==> config.mk <==
export PLATFORM = ihp-sg13g2
export DESIGN_NAME = ulx3s_pll_phase_ctrl_flat
export DESIGN_NICKNAME = d
export VERILOG_FILES = /design/src/rtl/ulx3s_pll_pkg.sv /design/src/rtl/ulx3s_pll_phase_ctrl_if.sv /design/src/rtl/ulx3s_sync2.sv /design/src/rtl/ulx3s_pll_phase_ctrl.sv /design/src/flat_wrapper.sv
export SDC_FILE = /design/constraint.sdc
export NUM_CORES = 1
export LEC_CHECK = 0
export BUFFER_PORTS_ARGS = -buffer_cell sg13g2_buf_2
export CORE_MARGIN = 20
export CORE_UTILIZATION = 44
export DETAILED_ROUTE_END_ITERATION = 6
export PLACE_DENSITY = 0.61
export SLEW_MARGIN = 20
export SYNTH_ARGS = -nofsm -noshare
export SYNTH_HDL_FRONTEND = slang
export SYNTH_HIERARCHICAL = 1
export SYNTH_SLANG_ARGS = --single-unit
==> constraint.sdc <==
create_clock -name clock -period 4.22 [get_ports clock]
set_clock_uncertainty 0.15 [all_clocks]
set_input_delay 0 -clock clock [delete_from_list [all_inputs] [get_ports clock]]
set_output_delay 0 -clock clock [all_outputs]
set_load 0.05 [all_outputs]
==> src/rtl/ulx3s_pll_pkg.sv <==
// Shared definitions for the ULX3S PLL dynamic-phase controller: FSM states,
// PHASESEL output-select codes and a constant helper for counter sizing.
package ulx3s_pll_pkg;

  typedef enum logic [2:0] {
    WAIT_LOCK = 3'd0,
    IDLE      = 3'd1,
    SETUP     = 3'd2,
    PULSE     = 3'd3,
    GAP       = 3'd4,
    SETTLE    = 3'd5
  } state_t;

  localparam logic [1:0] SEL_CLKOS  = 2'd0;
  localparam logic [1:0] SEL_CLKOS2 = 2'd1;
  localparam logic [1:0] SEL_CLKOS3 = 2'd2;
  localparam logic [1:0] SEL_CLKOP  = 2'd3;

  function automatic int maxOf(input int a, input int b);
    return (a > b) ? a : b;
  endfunction

endpackage

==> src/rtl/ulx3s_pll_phase_ctrl_if.sv <==
// Phase-step request channel between a requester (master) and the controller (slave).
// Handshake: a request transfers on a rising clock edge where req_valid and req_ready
// are both 1; req_sel/req_dir/req_steps are only sampled on that edge.
interface ulx3s_pll_phase_ctrl_if;
  logic       req_valid;
  logic       req_ready;
  logic [1:0] req_sel;
  logic       req_dir;
  logic [3:0] req_steps;

  modport master (output req_valid, output req_sel, output req_dir, output req_steps,
                  input  req_ready);
  modport slave  (input  req_valid, input  req_sel, input  req_dir, input  req_steps,
                  output req_ready);
endinterface

==> src/rtl/ulx3s_sync2.sv <==
// Two-flop synchronizer with asynchronous active-low reset; output reads 0 in reset.
module ulx3s_sync2 (
  input  logic clock,
  input  logic resetn,
  input  logic d,
  output logic q
);
  logic meta;

  always_ff @(posedge clock or negedge resetn) begin
    if (!resetn) begin
      meta <= 1'b0;
      q    <= 1'b0;
    end else begin
      meta <= d;
      q    <= meta;
    end
  end
endmodule

==> src/rtl/ulx3s_pll_phase_ctrl.sv <==
// Sequences ECP5 PLL dynamic phase steps (PHASESEL/PHASEDIR/PHASESTEP) and gates a
// downstream reset on a stable, synchronized PLL lock.
module ulx3s_pll_phase_ctrl
  import ulx3s_pll_pkg::*;
#(
  parameter int SETUP_CYC  = 4,
  parameter int PULSE_CYC  = 4,
  parameter int GAP_CYC    = 8,
  parameter int STABLE_CYC = 1024
) (
  input  logic                  clock,
  input  logic                  resetn,
  input  logic                  pll_locked,
  ulx3s_pll_phase_ctrl_if.slave req,
  output logic [1:0]            phasesel,
  output logic                  phasedir,
  output logic                  phasestep,
  output logic                  phaseloadreg,
  output logic                  busy,
  output logic                  done,
  output logic                  sys_resetn,
  output logic                  lock_lost,
  output state_t                dbgState
);
  localparam int CW = $clog2(maxOf(maxOf(SETUP_CYC, PULSE_CYC), maxOf(GAP_CYC, STABLE_CYC))) + 1;
  localparam logic [CW-1:0] SETUP_LD  = CW'(SETUP_CYC - 1);
  localparam logic [CW-1:0] PULSE_LD  = CW'(PULSE_CYC - 1);
  localparam logic [CW-1:0] GAP_LD    = CW'(GAP_CYC - 1);
  localparam logic [CW-1:0] STABLE_LD = CW'(STABLE_CYC - 1);

  state_t        state, stateNext;
  logic [CW-1:0] cnt, cntNext;
  logic [4:0]    stepCnt, stepNext;
  logic [1:0]    selNext;
  logic          dirNext, sysRstNext, lostNext, lk;

  ulx3s_sync2 uLockSync (.clock(clock), .resetn(resetn), .d(pll_locked), .q(lk));

  always_ff @(posedge clock or negedge resetn) begin
    if (!resetn) begin
      state      <= WAIT_LOCK;
      cnt        <= '0;
      stepCnt    <= '0;
      phasesel   <= SEL_CLKOS;
      phasedir   <= 1'b0;
      sys_resetn <= 1'b0;
      lock_lost  <= 1'b0;
    end else begin
      state      <= stateNext;
      cnt        <= cntNext;
      stepCnt    <= stepNext;
      phasesel   <= selNext;
      phasedir   <= dirNext;
      sys_resetn <= sysRstNext;
      lock_lost  <= lostNext;
    end
  end

  // The lock-stability counter counts down from STABLE_CYC-1 and is reloaded while
  // lk is low; lk is 0 for the first cycles after reset, so it is always armed.
  always_comb begin
    stateNext  = state;
    cntNext    = cnt;
    stepNext   = stepCnt;
    selNext    = phasesel;
    dirNext    = phasedir;
    sysRstNext = sys_resetn;
    lostNext   = lock_lost;
    done       = 1'b0;
    unique case (state)
      WAIT_LOCK: begin
        if (!lk) cntNext = STABLE_LD;
        else if (cnt == '0) begin
          stateNext  = IDLE;
          sysRstNext = 1'b1;
        end else cntNext = cnt - 1'b1;
      end
      IDLE: begin
        if (!lk) begin
          lostNext   = 1'b1;
          sysRstNext = 1'b0;
          cntNext    = STABLE_LD;
          stateNext  = WAIT_LOCK;
        end else if (req.req_valid) begin
          selNext   = req.req_sel;
          dirNext   = req.req_dir;
          stepNext  = (req.req_steps == 4'd0) ? 5'd16 : {1'b0, req.req_steps};
          cntNext   = SETUP_LD;
          stateNext = SETUP;
        end
      end
      SETUP: begin
        if (cnt == '0) begin
          cntNext   = PULSE_LD;
          stateNext = PULSE;
        end else cntNext = cnt - 1'b1;
      end
      PULSE: begin
        if (cnt == '0) begin
          cntNext   = GAP_LD;
          stepNext  = (stepCnt != 5'd0) ? stepCnt - 5'd1 : 5'd0;
          stateNext = GAP;
        end else cntNext = cnt - 1'b1;
      end
      GAP: begin
        if (cnt != '0) cntNext = cnt - 1'b1;
        else if (stepCnt != 5'd0) begin
          cntNext   = PULSE_LD;
          stateNext = PULSE;
        end else begin
          cntNext   = STABLE_LD;
          stateNext = SETTLE;
        end
      end
      SETTLE: begin
        if (!lk) cntNext = STABLE_LD;
        else if (cnt == '0) begin
          done      = 1'b1;
          stateNext = IDLE;
        end else cntNext = cnt - 1'b1;
      end
      default: stateNext = WAIT_LOCK;
    endcase
    // The PLL tolerates a lock glitch mid-step, so the sequence runs on; only flag it.
    if ((state == SETUP || state == PULSE || state == GAP) && !lk) lostNext = 1'b1;
  end

  assign req.req_ready  = (state == IDLE) && lk;
  assign busy           = (state == SETUP) || (state == PULSE) || (state == GAP) || (state == SETTLE);
  assign phasestep      = (state != PULSE);
  assign phaseloadreg   = 1'b1;
  assign dbgState       = state;
endmodule
==> src/flat_wrapper.sv <==
// flat-port wrapper written by rule: the top's interface ports become plain ports
module ulx3s_pll_phase_ctrl_flat import ulx3s_pll_pkg::*;
#(
  parameter int SETUP_CYC  = 4,
  parameter int PULSE_CYC  = 4,
  parameter int GAP_CYC    = 8,
  parameter int STABLE_CYC = 1024
)
  (clock, resetn, pll_locked, phasesel, phasedir, phasestep, phaseloadreg, busy, done, sys_resetn, lock_lost, dbgState, req_req_valid, req_req_sel, req_req_dir, req_req_steps, req_req_ready);
  ulx3s_pll_phase_ctrl_if req_i ();
  input  logic clock;
  input  logic resetn;
  input  logic pll_locked;
  output logic [1:0] phasesel;
  output logic phasedir;
  output logic phasestep;
  output logic phaseloadreg;
  output logic busy;
  output logic done;
  output logic sys_resetn;
  output logic lock_lost;
  output state_t dbgState;
  input wire logic [$bits(req_i.req_valid)-1:0] req_req_valid;
  input wire logic [$bits(req_i.req_sel)-1:0] req_req_sel;
  input wire logic [$bits(req_i.req_dir)-1:0] req_req_dir;
  input wire logic [$bits(req_i.req_steps)-1:0] req_req_steps;
  output wire logic [$bits(req_i.req_ready)-1:0] req_req_ready;
  assign req_i.req_valid = req_req_valid;
  assign req_i.req_sel = req_req_sel;
  assign req_i.req_dir = req_req_dir;
  assign req_i.req_steps = req_req_steps;
  assign req_req_ready = req_i.req_ready;
  ulx3s_pll_phase_ctrl #(.SETUP_CYC(SETUP_CYC), .PULSE_CYC(PULSE_CYC), .GAP_CYC(GAP_CYC), .STABLE_CYC(STABLE_CYC)) u_core (.clock(clock), .resetn(resetn), .pll_locked(pll_locked), .req(req_i), .phasesel(phasesel), .phasedir(phasedir), .phasestep(phasestep), .phaseloadreg(phaseloadreg), .busy(busy), .done(done), .sys_resetn(sys_resetn), .lock_lost(lock_lost), .dbgState(dbgState));
endmodule
Yosys cells after proc, flatten, opt, wreduce, memory -nomap -nowiden
Cells that the tools add are included.
{"block": "word_totals", "reg_bits": 26, "latch_bits": 0, "ramBits": 0, "romBits": 0, "memories": 0}
{"block": "op_classes", "addsub": 2, "n_mul": 0, "n_div": 0, "magnitude_cmp": 0, "n_eq_ne": 19, "n_shift": 0, "muxes": 34, "n_bitwise": 0, "n_reduce_logical": 22}
{"operator": "2-to-1 mux 11 bit", "count": 7}
{"operator": "one-hot mux 11 bit (5 select lines)", "count": 1}
{"operator": "2-to-1 mux 5 bit", "count": 5}
{"operator": "2-to-1 mux 3 bit", "count": 8}
{"operator": "one-hot mux 3 bit (5 select lines)", "count": 1}
{"operator": "inequality test 2 x 1 -> 1 bit, second input constant", "count": 6}
{"operator": "logical NOT 11 bit", "count": 1}
{"operator": "nonzero test 11 bit", "count": 1}
{"operator": "subtractor 11 x 1 -> 11 bit, second input constant", "count": 1}
{"operator": "2-to-1 mux 10 bit", "count": 1}
{"operator": "inequality test 2 bit, second input constant", "count": 5}
{"operator": "one-hot mux 5 bit (2 select lines)", "count": 1}
{"operator": "nonzero test 5 bit", "count": 2}
{"operator": "2-to-1 mux 1 bit", "count": 9}
{"operator": "AND reduction 4 bit", "count": 2}
{"operator": "equality test 3 x 2 -> 1 bit, second input constant", "count": 2}
{"operator": "equality test 3 bit, second input constant", "count": 2}
{"operator": "inequality test 3 bit, second input constant", "count": 2}
{"operator": "AND reduction 3 bit", "count": 2}
{"operator": "AND reduction 6 bit", "count": 1}
{"operator": "nonzero test 2 bit", "count": 3}
{"operator": "subtractor 5 x 1 -> 5 bit, second input constant", "count": 1}
{"operator": "logical NOT 4 bit", "count": 1}
{"operator": "equality test 3 x 1 -> 1 bit, second input constant", "count": 1}
{"operator": "other kinds (8)", "count": 11}

Depth between registers and ports, before layout
Gate-level depths: netlist (run 1).
{"block": "logic_depth", "depth_word": 6, "ltp_mapped": 8}

Modules after synthesis
The synthesis (run 1) kept the hierarchy.
{"module": "ulx3s_pll_phase_ctrl", "instances": 1, "cells_per_inst": 191, "area_each_um2": 2732.2, "seq_area_each_um2": 1175.7}
{"module": "ulx3s_sync2", "instances": 1, "cells_per_inst": 2, "area_each_um2": 98.0, "seq_area_each_um2": 98.0}

Worst setup path before layout (run 1)
Ideal clock, no wire load.
{"block": "synth_path", "path_type": "register to register", "startpoint": "register u_core.state[2] (netlist: u_core/dbgState[2])", "endpoint": "register u_core.stepCnt[4]", "setup_ns": 0.127, "arrival_ns": 1.560, "setup_slack_ns": 2.383, "stages_incl_launch_ff": 8, "period_less_slack_ns": 1.837, "path_cell_list": "dfrbpq_1 > buf_1 > nor2_1 > nor2b_1 > nand2_1 > mux2_1 > nand2_1 > o21ai_1"}
{"block": "synth_via", "elab_chain_len": 3, "elab_cells_between_ends": 8, "classes_between": "eq/ne (5); mux (1); reduce/logical (2)"}
{"element": "start, declared", "line_no": "ulx3s_pll_phase_ctrl.sv:31", "source": "state_t state, stateNext;"}
{"element": "start signal, assigned", "line_no": "ulx3s_pll_phase_ctrl.sv:49", "source": "state <= stateNext;"}
{"element": "equality test 3 x 2 -> 1 bit or equality test 3 x 1 -> 1 bit (tied branches)", "line_no": "ulx3s_pll_phase_ctrl.sv:70", "source": "unique case (state)"}
{"element": "inequality test 2 x 1 -> 1 bit (no line), or another cell as far along"}
{"element": "AND reduction 4 bit (no line)"}
{"element": "end signal, assigned", "line_no": "ulx3s_pll_phase_ctrl.sv:51", "source": "stepCnt <= stepNext;"}
{"element": "end, declared", "line_no": "ulx3s_pll_phase_ctrl.sv:33", "source": "logic [4:0] stepCnt, stepNext;"}
Several ways; a longest one is shown, not always the timed one.
A chain may end at the register's enable or synchronous reset.

Final worst setup path (run 1)
{"block": "layout_path", "startpoint": "register u_core.cnt[0]", "endpoint": "register u_core.cnt[8]"}
{"block": "layout_via", "elab_chain_len": 4, "elab_cells_between_ends": 11, "classes_between": "add/sub (1); eq/ne (1); mux (6); reduce/logical (3)"}
{"element": "start, declared", "line_no": "ulx3s_pll_phase_ctrl.sv:32", "source": "logic [CW-1:0] cnt, cntNext;"}
{"element": "start signal, assigned", "line_no": "ulx3s_pll_phase_ctrl.sv:50", "source": "cnt <= cntNext;"}
{"element": "subtractor 11 x 1 -> 11 bit"}
{"element": "2-to-1 mux 11 bit", "line_no": "ulx3s_pll_phase_ctrl.sv:73, ulx3s_pll_phase_ctrl.sv:117"}
{"element": "2-to-1 mux 11 bit", "line_no": "ulx3s_pll_phase_ctrl.sv:72", "source": "if (!lk) cntNext = STABLE_LD;"}
{"element": "one-hot mux 11 bit (5 select lines)", "line_no": "ulx3s_pll_phase_ctrl.sv:70"}
Several ways; a longest one is shown, not always the timed one. The select of a mux whose other input is x is not followed.

==> metrics.csv, run 1 <==
metric,value,unit
clock latency on the worst-skew pair,200,ps
status,completed,
fmax,0.564,GHz
Mapped Nets,204,
Mapped Cells,193,
setup bufs post-CTS,0,
Netlist cell types,24,
period utilization,0.420,
drt first-iter violations,74,
Hold Path Class,reg -> reg,
vias in the first global route,1436,
Fin Hold WS,48.5,ps
Netlist Area Pre-Place,2830,sq um
Total GRT Usage,0.0542,
final net count,247,
RSZ-0062 raised after global routing,false,
P&R area growth vs syn,16.0,%
core area,6020,sq um
first drt pass iteration count,4,
HPWL Detailed,4120,microns
Cell Pwr Density,134,nW/um^2
clock-pin slew on the worst setup and hold paths,50,ps
H-tree level count,2,
post-synthesis sequential area ratio,0.450,
I/O Buffers,22,
Routed WL per cell,23.2,microns
maximum VDD drop,665,uV
Via-to-Cell Ratio,6.33,
"delay-heaviest family, CP",simple AND/OR/NAND/NOR gates,
Congestion Overflow GR,0,
Slew Limit Fails,0,
max-cap violations,0,
cts repair resizes,0,
"flops & latches, synth",26,
crit-path max cell delay,300,ps
critical path startpoint category,register,
width of the die,120,microns
setup_tns,0,ps
final hold violation count,0,
Die Ht,120,microns
fraction of layout cells with a size suffix above 1,0.119,
Syn Area/Cell,14.7,sq um
TritonCTS Buffers,5,
WP data required,4150,ps
Ys Warns,5,
drt drc,0,
max-fanout violation count,0,
Tot Pwr,439,uW
row cnt,20,
n_taps,0,
Least-Margin Pin Slew,339,ps
first-pass GRT wire length,8630,microns
crit-path cells,"or4_1, or4_1, o21ai_1, a22oi_1, buf_1, o21ai_1, a22oi_1",
Non-Filler Instances,236,
CTS Buffer Depth,2,
CTS tree,done,
"Buf+Inv Stages, Crit Path",1,
critical path launch point,u_core/cnt[0]$_DFFE_PN0P_,
"Slowest-stage cell, CP",or4_1,
CTS Sinks,26,
GP Congestion,0.516,
crit path DAT,1700,ps
slew margin rel.,0.865,
final wirelength,5470,microns
io pins,24,
Layout fillers,347,
via count,1493,
initial antenna violation count,0,
Root Driver,buf_4,
pin count of the biggest net entering global routing,9,
placed cells,219,
Crit Reg-Reg Startpoint,u_core/cnt[0]$_DFFE_PN0P_,
number of setup violations in the final report,0,
Die ar.,14400,sq um
Leak,189,nW
fin crit period,1770,ps
"Max FO, Critical Path",8,
"Hold-fix buffers, CTS",10,
min-delay src,u_core/uLockSync/meta$_DFF_PN0_,
Routed Antenna Nets,0,
Initial Utilization,0.470,
Antenna Cells,0,
CP endpoint kind,register,
WS Path Type,reg -> reg,
[layout by cell type (no fill, tap or decap), types with 2 or more instances in the layout]
cell and instances:
and2_1 4, nor2_1 16, nor2b_1 6, nand3_1 7
dfrbpq_1 26, buf_1 14, or3_1 2, nand2_1 18
or4_1 5, buf_2 22, or2_1 5, nor3_1 5
dlygate4sd3_1 10, a21o_1 3, buf_4 5, a21oi_1 19
inv_1 12, a22oi_1 8, mux2_1 5, o21ai_1 26
a221oi_1 2, nand2b_1 11, nor4_1 2
[through the flow]
stage	util	setup WS [ps]	cell area [sq um]
2_1_floorplan	-	2380	2830
3_3_place_gp	0.504	2550	3040
3_5_place_dp	0.504	2490	3040
4_1_cts	0.545	2450	3280
5_1_grt	0.545	2350	3280
6_report	0.545	2450	3280
[sequential cells by signal, summed over array words and instances, names as in the netlist]
signal	count
u_core/cnt	11
u_core/dbgState	3
u_core/lock_lost	1
u_core/phasedir	1
u_core/phasesel	2
u_core/stepCnt	5
u_core/sys_resetn	1
u_core/uLockSync/meta	1
u_core/uLockSync/q	1
[layout make-up]
class / count / area [sq um] / area share
clock buffer: 5 / 72.6 / 0.0221
clock inverter: 2 / 10.9 / 0.00331
inverter: 10 / 54.4 / 0.0166
multi-input combinational: 146 / 1400 / 0.427
sequential: 26 / 1270 / 0.388
tie: 1 / 7.26 / 0.00221
timing repair buffer: 46 / 464 / 0.141
[cell families (layout without fill, tap and decap cells)]
| group | count (synthesis) | count (layout) | synth area share |
|---|---|---|---|
| compound gates | 58 | 58 | 0.199 |
| mux | 5 | 5 | 0.0321 |
| simple gates | 82 | 82 | 0.259 |
| buf+inv | 20 | 63 | 0.0526 |
| other cells | 1 | 1 | 0.00256 |
| xor+xnor | 1 | 1 | 0.00513 |
| flops | 26 | 26 | 0.450 |
[worst paths after layout]
kind                                                   to  slack, ps  cells after the start
hold reg to reg              u_core/uLockSync/q$_DFF_PN0_         50                      0
min in group asynchronous       u_core/cnt[1]$_DFFE_PN0P_        220                      2
max in group asynchronous  u_core/phasesel[0]$_DFFE_PN0P_       3270                      4
setup / recovery                u_core/cnt[8]$_DFFE_PN0P_       2450                      7
setup reg to reg                u_core/cnt[8]$_DFFE_PN0P_       2450                      7
hold / removal               u_core/uLockSync/q$_DFF_PN0_         50                      0
[per-layer routing]
| layer | wire (microns) | global-route usage | vias to the layer above |
|---|---|---|---|
| Metal5 | 0 | 0 | - |
| Metal1 | - | - | 777 |
| Metal4 | 175 | 0 | 0 |
| Metal2 | 2800 | 0.142 | 679 |
| Metal3 | 2490 | 0.0824 | 37 |
[synthesized netlist by cell type]
cell type	number	area, sq um
nor4_1	2	21.8
buf_4	3	43.5
a21oi_1	19	172
o21ai_1	26	236
or2_1	5	45.4
a221oi_1	2	29.0
nor3_1	5	45.4
or3_1	2	25.4
buf_1	7	50.8
nor4_2	1	21.8
nor2b_1	6	54.4
nand3_1	7	63.5
and2_1	4	36.3
mux2_1	5	90.7
or4_1	5	72.6
a21o_1	3	38.1
dfrbpq_1	26	1270
nand2b_1	11	99.8
a22oi_1	8	86.8
nand2_1	18	131
xor2_1	1	14.5
tiehi	1	7.26
inv_1	10	54.4
nor2_1	16	116
[power breakdown]
part	switching, mW	internal [mW]
clock	0.0565	0.0453
sequential	0.000523	0.321
combinational	0.00734	0.00888
total	0.0644	0.375
Power figures use the tool's default switching activity.
==> inputs of run 2 (changes only) <==
--- a/config.mk
+++ b/config.mk
@@ -5,6 +5,7 @@
 export SDC_FILE = /design/constraint.sdc
 export NUM_CORES = 1
 export LEC_CHECK = 0
+export ABC_AREA = 1
 export BUFFER_PORTS_ARGS = -buffer_cell sg13g2_buf_2
 export CORE_MARGIN = 20
 export CORE_UTILIZATION = 44
==> constraint.sdc (replaced) <==
create_clock -name clock -period 1.85 [get_ports clock]
set_clock_uncertainty 0.15 [all_clocks]
set_input_delay 0 -clock clock [delete_from_list [all_inputs] [get_ports clock]]
set_output_delay 0 -clock clock [all_outputs]
set_load 0.05 [all_outputs]
==> metrics.csv, run 2 <==
metric,value,unit
grt Metal3 use,0.0870,
Leak,185,nW
"flops & latches, synth",26,
Die ar.,14300,sq um
final hold violation count,0,
CTS tree,done,
GP Congestion,0.493,
Synth area leaders,"dfrbpq_1 46%, nand2_1 17%, nor2_1 7.6%",
P_int,855,uW
crit-path cells,"inv_1, nor3_1, inv_1, o21ai_1, nor2_1, a21oi_1, buf_2, nand2_1, nand2_1",
final wirelength,5200,microns
combinational power share,0.044,
"Max FO, Critical Path",6,
area of placed instances,3020,sq um
slew margin rel.,0.882,
status,completed,
Sw Ratio,0.147,
Congestion Overflow GR,0,
Metal2 Usage GRT,0.131,
Netlist cell types,25,
clock power share,0.224,
H-tree level count,2,
CP endpoint kind,register,
Mapped Nets,222,
first drt pass iteration count,4,
I/O Buffers,22,
number of setup violations in the final report,0,
vias in the first global route,1426,
share of power burned in registers,0.731,
drt drc,0,
TritonCTS Buffers,5,
setup_tns,0,ps
"delay-heaviest family, CP",simple AND/OR/NAND/NOR gates,
Metal4 Use GR,0,
Total GRT Usage,0.0531,
initial antenna violation count,0,
CTS Buffer Depth,2,
fin crit period,1660,ps
drt first-iter violations,106,
via count,1437,
Ys Warns,5,
Die Ht,119,microns
final net count,268,
crit path DAT,1590,ps
critical path startpoint category,register,
Largest register FFs,11,
width of the die,119,microns
first-pass GRT wire length,8460,microns
Routed Antenna Nets,0,
Least-Margin Pin Slew,297,ps
Slew Limit Fails,0,
Fin Hold WS,2.61,ps
row cnt,20,
Antenna Cells,0,
Cell Pwr Density,307,nW/um^2
pin count of the biggest net entering global routing,9,
core area,5990,sq um
maximum VDD drop,3730,uV
most common cell in the netlist,nand2_1,
"commonest non-fill, non-tap cell in the layout",nand2_1,
Hold Path Class,in -> reg,
top cell type's share of synthesized area,0.459,
grt peak-use layer,Metal2,
Root Driver,buf_4,
WP data required,1780,ps
final design utilization,0.546,
io pins,24,
crit-path max cell delay,280,ps
RSZ-0062 raised after global routing,false,
fmax,0.604,GHz
period utilization,0.895,
fraction of layout cells with a size suffix above 1,0.132,
Syn Area/Cell,13.1,sq um
Largest Register,u_core/cnt,
clock-pin slew on the worst setup and hold paths,50,ps
WS Path Type,reg -> reg,
post-synthesis sequential area ratio,0.459,
HPWL Detailed,4050,microns
"Slowest-stage cell, CP",a21oi_1,
P&R area growth vs syn,17.9,%
Net Sw Power,148,uW
Mapped Cells,211,
Initial Utilization,0.463,
Netlist Area Pre-Place,2770,sq um
max-cap violations,0,
Routed WL per cell,20.2,microns
clock latency on the worst-skew pair,190,ps
"Buf+Inv Stages, Crit Path",3,
Synth top cells by count,"66 x nand2_1, 29 x nor2_1, 26 x dfrbpq_1, 26 x inv_1, 16 x o21ai_1",
Synth Flop Type,dfrbpq_1,
n_taps,0,
cell area after layout,3270,sq um
max-fanout violation count,0,
CTS Sinks,26,
Via-to-Cell Ratio,5.59,
highest-count cells in the layout ignoring fill and taps,"66 x nand2_1, 28 x inv_1, 27 x nor2_1",
Synth area leader,dfrbpq_1,
==> run 2: metrics by stage <==
| step | power [mW] | setup WS (ps) | std cells |
|---|---|---|---|
| 3_3_place_gp | 0.775 | 186 | 239 |
| 4_1_cts | 1.01 | 74.2 | 255 |
| 5_1_grt | 1.03 | 2.92 | 257 |
| 2_1_floorplan | 0.757 | 41.6 | 211 |
| 6_report | 1.00 | 194 | 257 |
| 3_5_place_dp | 0.776 | 101 | 239 |
==> run 2: layout make-up <==
type,count,area (sq um)
clock inverter,2,10.9
clock buffer,5,72.6
tie,1,7.26
inverter,26,142
sequential,26,1270
multi-input combinational,154,1330
timing repair buffer,43,437
fill,342,2720
==> run 2: power by group through the flow <==
stage | registers, mW | logic [mW] | clock network (mW)
3_5_place_dp | 0.743 | 0.0327 | 0
2_1_floorplan | 0.742 | 0.0148 | 0
4_1_cts | 0.733 | 0.0444 | 0.234
3_3_place_gp | 0.743 | 0.0322 | 0
5_1_grt | 0.733 | 0.0484 | 0.252
6_report | 0.734 | 0.0445 | 0.225
==> run 2: per-layer routing <==
layer   up-vias  routed length (microns)
Metal5        -                        0
Metal4        0                       95
Metal3       19                     2300
Metal2      643                     2810
Metal1      775                        -
==> run 2: cells by family after synthesis <==
family | synth area share
compound gates | 0.0798
buf+inv | 0.0628
simple gates | 0.343
xor+xnor | 0.0262
other cells | 0.00262
flops | 0.459
mux | 0.0262
==> run 2: final timing paths <==
| check | startpoint | to | slack (ps) | depth (start not counted) |
|---|---|---|---|---|
| min in group asynchronous | resetn | u_core/stepCnt[3]$_DFFE_PN0P_ | 270 | 2 |
| max in group asynchronous | resetn | u_core/cnt[7]$_DFFE_PN0P_ | 970 | 3 |
| hold reg to reg | u_core/uLockSync/meta$_DFF_PN0_ | u_core/uLockSync/q$_DFF_PN0_ | 50 | 0 |
| hold / removal | req_req_valid | u_core/phasesel[0]$_DFFE_PN0P_ | 3 | 3 |
| setup / recovery | u_core/dbgState[2]$_DFFE_PN0P_ | u_core/cnt[5]$_DFFE_PN0P_ | 190 | 9 |
| setup reg to reg | u_core/dbgState[2]$_DFFE_PN0P_ | u_core/cnt[5]$_DFFE_PN0P_ | 190 | 9 |
==> run 2: timing repair <==
item                       CTS  global route
setup endpoints to repair    0             4
resized for setup            0             1
hold buffers                 9             0
setup buffers                0             2
hold endpoints to repair    14             0
==> run 2: worst register-to-register path: stages (launching register included) <==
cell      delay [ps]
dfrbpq_1         240
inv_1             90
nor3_1           160
inv_1            100
o21ai_1          110
nor2_1           120
a21oi_1          280
buf_2            190
nand2_1           70
nand2_1           40
==> inputs of run 3 (changes only) <==
--- a/config.mk
+++ b/config.mk
@@ -10,8 +10,9 @@
 export CORE_MARGIN = 20
 export CORE_UTILIZATION = 44
 export DETAILED_ROUTE_END_ITERATION = 6
-export PLACE_DENSITY = 0.61
-export SLEW_MARGIN = 20
+export HOLD_SLACK_MARGIN = 0.02
+export PLACE_DENSITY = 0.63
+export SLEW_MARGIN = 10
 export SYNTH_ARGS = -nofsm -noshare
 export SYNTH_HDL_FRONTEND = slang
 export SYNTH_HIERARCHICAL = 1
==> metrics.csv, run 3 (synthesis gave the netlist of run 2 again) <==
metric,value,unit
Initial Utilization,0.463,
setup_tns,0,ps
TritonCTS Buffers,5,
Congestion Overflow GR,0,
HPWL Detailed,3870,microns
Antenna Cells,0,
Non-Filler Instances,260,
initial antenna violation count,0,
WP data required,1780,ps
area of placed instances,3040,sq um
final design utilization,0.554,
I/O Buffers,22,
GP Congestion,0.502,
io pins,24,
"commonest non-fill, non-tap cell in the layout",nand2_1,
Metal4 WL,97,microns
placed cells,241,
Fin Hold WS,51.4,ps
Total GRT Usage,0.0541,
Leak,178,nW
crit path DAT,1560,ps
Routed Antenna Nets,0,
width of the die,119,microns
P_int,856,uW
fraction of layout cells with a size suffix above 1,0.131,
Metal3 wire len,2230,microns
final net count,271,
critical path startpoint category,register,
WS Path Type,reg -> reg,
fmax,0.612,GHz
row cnt,20,
vias in the first global route,1456,
RSZ-0062 raised after global routing,false,
H-tree level count,2,
drt drc,0,
clock-pin slew on the worst setup and hold paths,50,ps
period utilization,0.883,
share of power burned in registers,0.730,
CTS Buffer Depth,2,
clock latency on the worst-skew pair,200,ps
Crit Reg-Reg Startpoint,u_core/dbgState[2]$_DFFE_PN0P_,
number of setup violations in the final report,0,
Least-Margin Pin Slew,359,ps
Sw Ratio,0.148,
Largest register FFs,11,
CP endpoint kind,register,
n_taps,0,
"Max FO, Critical Path",6,
via count,1408,
clock power share,0.225,
Routed WL per cell,19.8,microns
CTS Sinks,26,
Metal2 WL,2830,microns
final wirelength,5160,microns
Largest Register,u_core/cnt,
drt first-iter violations,92,
Net Sw Power,148,uW
final hold violation count,0,
Via-to-Cell Ratio,5.42,
P&R area growth vs syn,19.6,%
status,completed,
highest-count cells in the layout ignoring fill and taps,"65 x nand2_1, 28 x inv_1, 28 x nor2_1",
CTS tree,done,
cell area after layout,3320,sq um
first-pass GRT wire length,8600,microns
Hold Path Class,reg -> reg,
first drt pass iteration count,4,
Die ar.,14300,sq um
setup bufs post-CTS,0,
min-delay src,u_core/uLockSync/meta$_DFF_PN0_,
slew margin rel.,0.857,
pin count of the biggest net entering global routing,9,
critical path launch point,u_core/dbgState[2]$_DFFE_PN0P_,
Die Ht,119,microns
maximum VDD drop,3360,uV
Slew Limit Fails,0,
Root Driver,buf_4,
combinational power share,0.044,
core area,5990,sq um
max-fanout violation count,0,
fin crit period,1630,ps
max-cap violations,0,
Cell Pwr Density,303,nW/um^2
run 3: final cells by class:
cell class | instances | area (sq um)
Fill cell | 371 | 2670
Timing Repair Buffer | 46 | 486
Sequential cell | 26 | 1270
Tie cell | 1 | 7.26
Multi-Input combinational cell | 154 | 1330
Inverter | 26 | 142
Clock buffer | 5 | 72.6
Clock inverter | 2 | 10.9
run 3: path summary, 6_finish.rpt:
kind / endpoint / slack, ps / cells after the start
worst max-delay path: u_core/phasesel[0]$_DFFE_PN0P_ / 220 / 8
worst min-delay path: u_core/uLockSync/q$_DFF_PN0_ / 50 / 0
worst max register to register: u_core/phasesel[0]$_DFFE_PN0P_ / 220 / 8
worst min register to register: u_core/uLockSync/q$_DFF_PN0_ / 50 / 0
max in group asynchronous: u_core/cnt[5]$_DFFE_PN0P_ / 890 / 4
min in group asynchronous: u_core/dbgState[1]$_DFFE_PN0P_ / 230 / 2
run 3: timing repair:
action,in CTS,in global routing
hold buffers,12,0
endpoints found under the hold margin,14,0
resized for setup,0,1
endpoints found under the setup margin,0,1
run 3: worst max-delay path, cell delays in order, from the launching register on:
cell,delay [ps]
dfrbpq_1,220
inv_1,90
nand2_1,100
nor2_1,100
inv_1,120
nor2_2,90
nand2_2,110
mux2_1,150
dlygate4sd3_1,390
run 3: power by group through the flow:
stage | combinational (mW) | sequential, mW | clock [mW]
finish | 0.0443 | 0.733 | 0.226
global route | 0.0489 | 0.732 | 0.253
CTS | 0.0438 | 0.733 | 0.233
detailed placement | 0.0325 | 0.743 | 0
global placement | 0.0321 | 0.743 | 0
floorplan | 0.0148 | 0.742 | 0
run 3: metrics by stage:
stage	power, mW	worst slack [ps]
floorplan	0.757	41.6
global placement	0.775	237
detailed placement	0.775	231
CTS	1.01	169
global route	1.03	59.7
finish	1.00	217
run 3: routing by layer:
metal	share of wire	global-route usage	up-vias
Metal5	0	0	-
Metal1	-	-	782
Metal4	0.019	0	0
Metal3	0.43	0.0838	11
Metal2	0.55	0.140	615
